===== src/rtl/firefly_burst_rx_pkg.sv =====
// Shared constants and FSM state type for the firefly relay receive path.
package firefly_pkg;

  localparam int unsigned CLK_HZ  = 50_000_000;
  localparam int unsigned RELAY_W = 15000;
  localparam int unsigned MIN_W   = 100;
  localparam int unsigned MAX_W   = 20000;
  localparam int unsigned GAP_MAX = 50000;

  typedef enum logic [1:0] {
    IDLE = 2'd0,
    HIGH = 2'd1,
    GAP  = 2'd2
  } state_e;

endpackage


===== src/rtl/firefly_burst_rx_if.sv =====
// Flash input and burst result bundle; master drives the flash line, slave reports bursts.
interface firefly_burst_rx_if #(
  parameter int unsigned N_W = 8
);

  logic           f_in;
  logic           burst_valid;
  logic [N_W-1:0] burst_cnt;
  logic           burst_err;
  logic           busy;

  modport master (
    output f_in,
    input  burst_valid,
    input  burst_cnt,
    input  burst_err,
    input  busy
  );

  modport slave (
    input  f_in,
    output burst_valid,
    output burst_cnt,
    output burst_err,
    output busy
  );

endinterface


===== src/rtl/firefly_burst_rx_sync.sv =====
// Two-flop synchroniser (s1 -> f_s) with edge strobes that change on the same edge as f_s.
module firefly_sync (
  input  logic clk,
  input  logic rst,
  input  logic d_in,
  output logic f_s,
  output logic rise,
  output logic fall
);

  logic s1_q, s1_d;
  logic f_s_q, f_s_d;
  logic rise_q, rise_d;
  logic fall_q, fall_d;

  always_comb begin
    s1_d   = d_in;
    f_s_d  = s1_q;
    rise_d = s1_q & ~f_s_q;
    fall_d = ~s1_q & f_s_q;
  end

  always_ff @(posedge clk) begin
    if (rst) begin
      s1_q   <= 1'b0;
      f_s_q  <= 1'b0;
      rise_q <= 1'b0;
      fall_q <= 1'b0;
    end else begin
      s1_q   <= s1_d;
      f_s_q  <= f_s_d;
      rise_q <= rise_d;
      fall_q <= fall_d;
    end
  end

  assign f_s  = f_s_q;
  assign rise = rise_q;
  assign fall = fall_q;

endmodule


===== src/rtl/firefly_burst_rx.sv =====
// Groups synchronised relay flashes into bursts, drops glitches, flags over-length
// pulses and reports one result per burst once the line stays dark for GAP_MAX cycles.
module firefly_burst_rx #(
  parameter int unsigned CNT_W   = 17,
  parameter int unsigned MIN_W   = firefly_pkg::MIN_W,
  parameter int unsigned MAX_W   = firefly_pkg::MAX_W,
  parameter int unsigned GAP_MAX = firefly_pkg::GAP_MAX,
  parameter int unsigned N_W     = 8
) (
  input  logic              clk,
  input  logic              rst,
  firefly_burst_rx_if.slave bus
);

  import firefly_pkg::*;

  localparam logic [CNT_W-1:0] MIN_C  = CNT_W'(MIN_W);
  localparam logic [CNT_W-1:0] MAX_C  = CNT_W'(MAX_W);
  localparam logic [CNT_W-1:0] WSAT_C = CNT_W'(MAX_W + 1);
  localparam logic [CNT_W-1:0] GAP_C  = CNT_W'(GAP_MAX);
  localparam logic [CNT_W-1:0] ONE_C  = CNT_W'(1);

  logic f_s, f_rise, f_fall;

  state_e           state_q, state_d;
  logic [CNT_W-1:0] wcnt_q, wcnt_d;
  logic [CNT_W-1:0] gcnt_q, gcnt_d;
  logic [N_W-1:0]   ncnt_q, ncnt_d;
  logic             err_q, err_d;
  logic             close_q, close_d;
  logic [N_W-1:0]   res_cnt_q, res_cnt_d;
  logic             res_err_q, res_err_d;
  logic             valid_q, valid_d;
  logic [N_W-1:0]   cnt_q, cnt_d;
  logic             berr_q, berr_d;
  logic [N_W-1:0]   ncnt_upd;
  logic             err_upd;

  firefly_sync u_sync (
    .clk  (clk),
    .rst  (rst),
    .d_in (bus.f_in),
    .f_s  (f_s),
    .rise (f_rise),
    .fall (f_fall)
  );

  // rise/fall coincide with f_s toggling, so in IDLE/GAP a high f_s is always
  // a rise and in HIGH a low f_s is always a fall.
  always_comb begin
    state_d   = state_q;
    wcnt_d    = wcnt_q;
    gcnt_d    = gcnt_q;
    ncnt_d    = ncnt_q;
    err_d     = err_q;
    close_d   = 1'b0;
    res_cnt_d = res_cnt_q;
    res_err_d = res_err_q;
    ncnt_upd  = ncnt_q;
    err_upd   = err_q;
    valid_d   = close_q;
    cnt_d     = close_q ? res_cnt_q : cnt_q;
    berr_d    = close_q ? res_err_q : berr_q;

    unique case (state_q)
      IDLE: begin
        if (f_rise) begin
          state_d = HIGH;
          wcnt_d  = ONE_C;
        end
      end
      HIGH: begin
        if (f_fall) begin
          if (wcnt_q > MAX_C) begin
            err_upd = 1'b1;
          end else if (wcnt_q >= MIN_C && ncnt_q != '1) begin
            ncnt_upd = ncnt_q + 1'b1;
          end
          ncnt_d = ncnt_upd;
          err_d  = err_upd;
          if (ncnt_upd != '0 || err_upd) begin
            state_d = GAP;
            gcnt_d  = ONE_C;
          end else begin
            state_d = IDLE;
          end
        end else if (f_s && wcnt_q != WSAT_C) begin
          wcnt_d = wcnt_q + 1'b1;
        end
      end
      GAP: begin
        if (f_rise) begin
          state_d = HIGH;
          wcnt_d  = ONE_C;
        end else if (gcnt_q != GAP_C) begin
          gcnt_d = gcnt_q + 1'b1;
        end else begin
          close_d   = 1'b1;
          res_cnt_d = ncnt_q;
          res_err_d = err_q;
          ncnt_d    = '0;
          err_d     = 1'b0;
          gcnt_d    = '0;
          state_d   = IDLE;
        end
      end
      default: state_d = IDLE;
    endcase
  end

  always_ff @(posedge clk) begin
    if (rst) begin
      state_q   <= IDLE;
      wcnt_q    <= '0;
      gcnt_q    <= '0;
      ncnt_q    <= '0;
      err_q     <= 1'b0;
      close_q   <= 1'b0;
      res_cnt_q <= '0;
      res_err_q <= 1'b0;
      valid_q   <= 1'b0;
      cnt_q     <= '0;
      berr_q    <= 1'b0;
    end else begin
      state_q   <= state_d;
      wcnt_q    <= wcnt_d;
      gcnt_q    <= gcnt_d;
      ncnt_q    <= ncnt_d;
      err_q     <= err_d;
      close_q   <= close_d;
      res_cnt_q <= res_cnt_d;
      res_err_q <= res_err_d;
      valid_q   <= valid_d;
      cnt_q     <= cnt_d;
      berr_q    <= berr_d;
    end
  end

  assign bus.burst_valid = valid_q;
  assign bus.burst_cnt   = cnt_q;
  assign bus.burst_err   = berr_q;
  assign bus.busy        = (state_q != IDLE);

endmodule


===== src/flat_wrapper.sv =====
// flat-port wrapper written by rule: the top's interface ports become plain ports
module firefly_burst_rx_flat import firefly_pkg::*;
#(
  parameter int unsigned CNT_W   = 17,
  parameter int unsigned MIN_W   = firefly_pkg::MIN_W,
  parameter int unsigned MAX_W   = firefly_pkg::MAX_W,
  parameter int unsigned GAP_MAX = firefly_pkg::GAP_MAX,
  parameter int unsigned N_W     = 8
)
  (clk, rst, bus_f_in, bus_burst_valid, bus_burst_cnt, bus_burst_err, bus_busy);
  firefly_burst_rx_if #(.N_W(N_W)) bus_i ();
  input  logic clk;
  input  logic rst;
  input wire logic [$bits(bus_i.f_in)-1:0] bus_f_in;
  output wire logic [$bits(bus_i.burst_valid)-1:0] bus_burst_valid;
  output wire logic [$bits(bus_i.burst_cnt)-1:0] bus_burst_cnt;
  output wire logic [$bits(bus_i.burst_err)-1:0] bus_burst_err;
  output wire logic [$bits(bus_i.busy)-1:0] bus_busy;
  assign bus_i.f_in = bus_f_in;
  assign bus_burst_valid = bus_i.burst_valid;
  assign bus_burst_cnt = bus_i.burst_cnt;
  assign bus_burst_err = bus_i.burst_err;
  assign bus_busy = bus_i.busy;
  firefly_burst_rx #(.CNT_W(CNT_W), .MIN_W(MIN_W), .MAX_W(MAX_W), .GAP_MAX(GAP_MAX), .N_W(N_W)) u_core (.clk(clk), .rst(rst), .bus(bus_i));
endmodule

===== config.mk =====
export PLATFORM = ihp-sg13g2
export DESIGN_NAME = firefly_burst_rx_flat
export DESIGN_NICKNAME = d
export VERILOG_FILES = /design/src/rtl/firefly_burst_rx_pkg.sv /design/src/rtl/firefly_burst_rx_if.sv /design/src/rtl/firefly_burst_rx_sync.sv /design/src/rtl/firefly_burst_rx.sv /design/src/flat_wrapper.sv
export SDC_FILE = /design/constraint.sdc
export NUM_CORES = 1
export LEC_CHECK = 0
export ABC_CLOCK_PERIOD_IN_PS = 3300
export BUFFER_PORTS_ARGS = -buffer_cell sg13g2_buf_4
export CORE_ASPECT_RATIO = 2
export CORE_MARGIN = 20
export CORE_UTILIZATION = 45
export DETAILED_ROUTE_END_ITERATION = 8
export GPL_TIMING_DRIVEN = 0
export PLACE_DENSITY = 0.62
export SLEW_MARGIN = 20
export SYNTH_ARGS = -nofsm -noshare
export SYNTH_HDL_FRONTEND = slang
export SYNTH_SLANG_ARGS = --single-unit

===== constraint.sdc =====
create_clock -name clk -period 3.3 [get_ports clk]
set_clock_uncertainty 0.1 [all_clocks]
set_input_delay 0.165 -clock clk [delete_from_list [all_inputs] [get_ports clk]]
set_output_delay 0.165 -clock clk [all_outputs]
set_load 0.03 [all_outputs]

# Yosys cells after proc, flatten, opt, wreduce, memory -nomap -nowiden
# Index checks and enable logic that the tools add are counted.
# W data, S select, Z words.
word_totals:
  latchBits: 0
  out_inout_bits: 11
  memories: 0
  ff_bits: 69
  mem_bits_ro: 0
  inputBits: 3
  ramBits: 0
op_classes:
  mul: 0
  muxes: 31
  n_reduce_logical: 15
  order_cmp: 2
  eq_ne: 14
  n_shift: 0
  add_sub_neg: 3
  div: 0
  n_bitwise: 7
ops:
  columns: ["cell", "count"]
  rows:
  - ["$mux W17", 7]
  - ["$pmux W17 S2", 2]
  - ["$mux W8", 7]
  - ["$add A17 B1 Y17 const B", 2]
  - ["$ge A17 B7 Y1 const B", 1]
  - ["$gt A17 B15 Y1 const B", 1]
  - ["$ne A17 B15 Y1 const B", 1]
  - ["$ne A17 B16 Y1 const B", 1]
  - ["$pmux W8 S2", 1]
  - ["$reduce_and A4 Y1", 3]
  - ["$mux W2", 5]
  - ["$ne A2 B2 Y1 const B", 5]
  - ["$add A8 B1 Y8 const B", 1]
  - ["$ne A8 B8 Y1 const B", 1]
  - ["$reduce_bool A8 Y1", 1]
  - ["$mux W1", 7]
  - ["$ne A2 B1 Y1 const B", 3]
  - ["$pmux W2 S3", 1]
  - ["$reduce_and A3 Y1", 2]
  - ["$reduce_bool A2 Y1", 3]
  - ["$not A1 Y1", 5]
  - ["$ne A3 B3 Y1 const B", 1]
  - ["$reduce_or A3 Y1", 1]
  - ["$and A1 B1 Y1", 2]
  - ["7 further kinds", 8]

# Depth between registers and ports, before layout
depth:
  depth_word: 11
  ltp_mapped: 11
  depth_no_buf: 7

# Cells and area by module
# From an unflattened synthesis, not the netlist that was laid out.
hier_totals:
  cells_unflattened: 425
  hier_area_um2: 6798.4
modules_own_cells:
  columns: ["module", "instances", "cells_each", "area_per_inst_um2"]
  rows:
  - ["firefly_burst_rx", 1, 415, 6549.8]
  - ["firefly_sync", 1, 10, 248.6]

# Worst setup path after synthesis
# Ideal clock, no wire load.
synth_path:
  path_kind: "reg-to-reg"
  startpoint: "register u_core.wcnt_q[3]"
  endpoint: "register u_core.gcnt_q[11]"
  t_arrival_ns: 1.533
  path_stages_with_launch: 11
  path_slack_ns: 1.529
  path_cell_list: "dfrbpq_1 > buf_16 > or3_1 > nor4_2 > a21o_2 > buf_8 > nand3_1 > a221oi_1 > a22oi_1 > buf_4 > a221oi_1"
synth_between:
  elab_chain_cells: 10
  elab_cells_between_ends: 14
  classes_between: "order compare: 2; eq/ne: 1; mux: 7; reduce/logical: 4"
synth_lines:
  columns: ["element", "line", "text"]
  rows:
  - ["from (decl)", "firefly_burst_rx.sv:26", "logic [CNT_W-1:0] wcnt_q, wcnt_d;"]
  - ["from (signal assigned)", "firefly_burst_rx.sv:126", "wcnt_q <= wcnt_d;"]
  - ["$ge A17 B7 Y1", "firefly_burst_rx.sv:76", "end else if (wcnt_q >= MIN_C && ncnt_q != '1) begin"]
  - ["$logic_and A1 B1 Y1", "firefly_burst_rx.sv:76", null]
  - ["$mux W8", "firefly_burst_rx.sv:76", null]
  - ["$mux W8", "firefly_burst_rx.sv:74", "if (wcnt_q > MAX_C) begin"]
  - ["$mux W8", "firefly_burst_rx.sv:73", "if (f_fall) begin"]
  - ["$mux W8", "firefly_burst_rx.sv:65", "unique case (state_q)"]
  - ["$reduce_bool A8 Y1", "firefly_burst_rx.sv:81", "if (ncnt_upd != '0 || err_upd) begin"]
  - ["$logic_or A1 B1 Y1 *", "firefly_burst_rx.sv:81", null]
  - ["$ne A2 B1 Y1 (no source line) *", null, null]
  - ["$reduce_and A4 Y1 (no source line) *", null, null]
  - ["to (signal assigned)", "firefly_burst_rx.sv:127", "gcnt_q <= gcnt_d;"]
  - ["to (decl)", "firefly_burst_rx.sv:27", "logic [CNT_W-1:0] gcnt_q, gcnt_d;"]
# Every way passes the cells marked *; elsewhere a longest branch is shown, timed or not. The select of a mux whose other input is x is not followed.
# A chain may end at the register's enable or synchronous reset.

# Worst setup path after layout
layout_path:
  startpoint: "register u_core.wcnt_q[10]"
  endpoint: "register u_core.gcnt_q[11]"
# The elaborated chain is that of the path after synthesis.

==> summary.txt <==
Status
  – Status: finished with violations
  – Failing checks: fanout limit

Clocking
  – Root buffer cell: buf_8
  – Number of CTS-inserted buffers: 17
  – H-Tree Depth: 4
  – Clock sinks: 69
  – Clock transition at the registers of the reported paths: 0.03 ns
  – CTS tree: done
  – Worst-Skew Late Latency: 0.30 ns
  – Clk buf depth: 2

GRT
  – Total track usage: 7.04%
  – GR Metal2 Demand/Resource: 20.5%
  – Metal3 Use GR: under 10%
  – Largest net degree at the start of global routing: 17
  – Vias in the first global route: 3325
  – GR Overflow Total: 0
  – Grt Metal4 use: 0.386%
  – Gr busiest metal: Metal2
  – First-pass GRT wire length: 21500 um
  – Antenna violations before repair: 0

Power and ir drop
  – Pwr dens: 253 nW/um^2
  – Worst VDD drop: 0.00270 V
  – Leakage: 0.457 uW
  – Overall power: 2220 uW

Synthesis
  – Mean post-synth cell area: 15.5 um^2
  – Yosys warning count: 1
  – Register bit total from synthesis: 69
  – Cells after synthesis: 462
  – Cell variety after synth: 36
  – Largest family of logic cells by synthesized area: simple AND/OR/NAND/NOR gates
  – Post-synthesis cell area: 7160 um^2
  – Post-synthesis simple-gate area fraction: between 20% and 30%
  – Compound-Gate Fraction of Synth Area: 14.0%
  – Post-synthesis sequential area ratio: 47.2%
  – Multiplexer area fraction after synthesis: 0.507%
  – XOR/XNOR Fraction of Synth Area: roughly 2.8%

Timing
  – Fin. max-slew vios: 0
  – Setup TNS: 0 ns
  – WHS: 0.0450 ns
  – Final Hold Fails: 0
  – Max-fanout violation count: 1
  – RSZ-0062 raised after global routing: no
  – F_max: about 430 MHz
  – # setup viols final: 0
  – Post-route clock period utilization: a little over two thirds
  – Max_slew headroom: around four fifths
  – Minimum clock period: 2.33 ns
  – Tightest Pin Transition: 0.454 ns

Worst setup path
  – Worst-path fanout max: 8
  – Worst Path Buf+Inv: 3
  – Critical Path Start Type: flop
  – R2r setup slk: 0.97 ns
  – CP arrival: 2.38 ns
  – Critical path, cell by cell: nand4_1 > nor4_2 > a21o_2 > buf_8 > buf_1 > nand3_1 > a221oi_1 > a22oi_1 > buf_4 > a221oi_1
  – RR Startpoint: u_core.wcnt_q[10]
  – Nature of the critical path endpoint: flop
  – CP top delay family: compound AO/OA/AOI/OAI gates
  – R2R Path End: u_core.gcnt_q[11]
  – Crit path largest cell delay: between 0.3 and 0.4 ns
  – FF-to-FF path depth: 10
  – WS Path Type: flop to flop
  – CP required: 3.35 ns
  – Crit path top cell by count: a221oi_1
  – CP max stage cell: a221oi_1

Drt
  – DR vias: 3481
  – DR WL/cell: 23.1 um
  – WL final: approximately 14000 um
  – # DRC: 0
  – ANT nets after route: 0
  – DRT Pass-1 Iters: 4
  – Drt via density: 5.93
  – Initial DRC count: 215

Die
  – # IOs: 14
  – TAP cells: 0
  – Die H: around 220 um
  – Die extent in x: 129 um
  – Die Area: 28200 um^2
  – Starting Density: a little under half
  – Core ar.: 15400 um^2
  – Num rows: 46

Layout
  – Share of layout cells above drive strength 1: 8.69%
  – Layout net count: 581
  – P&R area growth vs syn: 22.5%
  – Final instance area: approximately 8800 um^2
  – Antenna Cells: 0

Min path
  – Worst min-delay path category: input port to flop
  – Worst Hold Path Cells: 3
  – Hold Path End: u_core.ncnt_q[3]
  – Hold path startpoint: rst

Placed design
  – PortBufs: 12
  – DP HPWL: 10500 um
  – Routability cong.: roughly 0.46
  – Area post-placement: 7950 um^2

Flow run
  – Max_cap viols: 0
through the flow:
stage	util (%)	worst slack [ns]	std cells
final	56.8	0.974	587
after detailed placement	51.5	1.01	558
after global routing	56.8	0.827	587
after CTS	56.8	0.992	587
after global placement	50.7	1.22	542
after floorplan	-	1.53	530
worst max-delay path by stage:
| stage | start | end | slack, ns | depth (start not counted) |
|---|---|---|---|---|
| detailed placement | u_core.wcnt_q[10] | u_core.gcnt_q[11] | 1.01 | 10 |
| finish | u_core.wcnt_q[10] | u_core.gcnt_q[11] | 0.97 | 10 |
| CTS | u_core.wcnt_q[10] | u_core.gcnt_q[11] | 0.99 | 10 |
| global route | u_core.wcnt_q[10] | u_core.gcnt_q[5] | 0.83 | 10 |
| floorplan | u_core.wcnt_q[3] | u_core.gcnt_q[11] | 1.53 | 10 |
| global placement | u_core.wcnt_q[10] | u_core.gcnt_q[7] | 1.22 | 9 |
cells in the final DEF, fill, tap and decap left out:
master and instances:
a22oi_1 7, nor4_2 1, and4_1 2, nand2b_1 26, nor3_1 11, or4_1 4, dlygate4sd3_1 1, a21o_1 5
buf_1 37, buf_2 4, nand3_1 23, or2_1 7, or2_2 1, a221oi_1 13, a21oi_1 54, xnor2_1 2
nor2b_1 10, nand4_1 20, a21o_2 1, and4_2 1, and3_1 2, or3_1 3, and2_1 17, inv_1 28
nor2_1 39, nand3b_1 3, dfrbpq_1 69, mux2_1 2, o21ai_1 19, nand2_1 45, xor2_1 12, buf_4 20
buf_8 4, nor3_2 2, buf_16 17, nor4_1 6, tiehi 69
routing by layer:
metal / part of all wire [%] / wire (um) / up-vias
Metal5: 0 / 0 / -
Metal4: 5.8 / 790 / 0
Metal2: 61 / 8270 / 1556
Metal3: 33 / 4520 / 88
Metal1: - / - / 1837
flip-flops by register name (all words and copies together), names as in the netlist, 2 cells and up:
name                  cells
u_core.state_q            2
u_core.gcnt_q            17
u_core.res_cnt_q          8
u_core.ncnt_q             8
u_core.bus.burst_cnt      8
u_core.wcnt_q            17
synth_stat cells:
cell | count | area [um^2]
a21o_1 | 5 | 63.5
a21o_2 | 1 | 14.5
a21oi_1 | 54 | 490
a221oi_1 | 13 | 189
a22oi_1 | 7 | 75.9
and2_1 | 17 | 154
and3_1 | 2 | 25.4
and4_1 | 2 | 29.0
and4_2 | 1 | 16.3
buf_1 | 21 | 152
buf_16 | 1 | 45.4
buf_2 | 4 | 36.3
buf_4 | 8 | 116
buf_8 | 3 | 70.8
dfrbpq_1 | 69 | 3380
inv_1 | 17 | 92.5
mux2_1 | 2 | 36.3
nand2_1 | 45 | 327
nand2b_1 | 26 | 236
nand3_1 | 23 | 209
nand3b_1 | 3 | 38.1
nand4_1 | 20 | 218
nor2_1 | 39 | 283
nor2b_1 | 10 | 90.7
nor3_1 | 11 | 99.8
nor3_2 | 2 | 32.7
nor4_1 | 6 | 65.3
nor4_2 | 1 | 21.8
o21ai_1 | 19 | 172
or2_1 | 7 | 63.5
or2_2 | 1 | 10.9
or3_1 | 3 | 38.1
or4_1 | 4 | 58.1
tiehi | 1 | 7.26
xnor2_1 | 2 | 29.0
xor2_1 | 12 | 174
worst register-to-register path, stage delays in order, from the launching register on:
cell and delay [ns]:
dfrbpq_1 0.25, nand4_1 0.18, nor4_2 0.26, a21o_2 0.19, buf_8 0.08, buf_1 0.16
nand3_1 0.20, a221oi_1 0.36, a22oi_1 0.13, buf_4 0.13, a221oi_1 0.14
cells by family (layout without fill, tap and decap cells):
group	after synthesis	count (layout)
AO/OA/AOI/OAI	99	99
XOR/XNOR	14	14
buffers and inverters	54	111
flip-flops	69	69
multiplexers	2	2
other	1	69
AND/OR/NAND/NOR	223	223
final cells by class:
class | count | area [um^2]
Sequential cell | 69 | 3380
Clock inverter | 11 | 59.9
Buffer | 37 | 421
Multi-Input combinational cell | 338 | 3260
Clock buffer | 17 | 749
Inverter | 17 | 92.5
Fill cell | 889 | 6670
Tie cell | 69 | 501
Timing Repair Buffer | 29 | 307
power by group:
group	internal, uW	switching (uW)
Combinational	13.3	29.5
Sequential	1140	2.50
Clock	735	302
Total	1890	334
what timing repair did:
| action | CTS | global route |
|---|---|---|
| setup buffers | 0 | 0 |
| endpoints found under the hold margin | 1 | 0 |
| hold buffers | 1 | 0 |
| gates resized for setup | 0 | 0 |
Power figures use the tool's default switching activity.
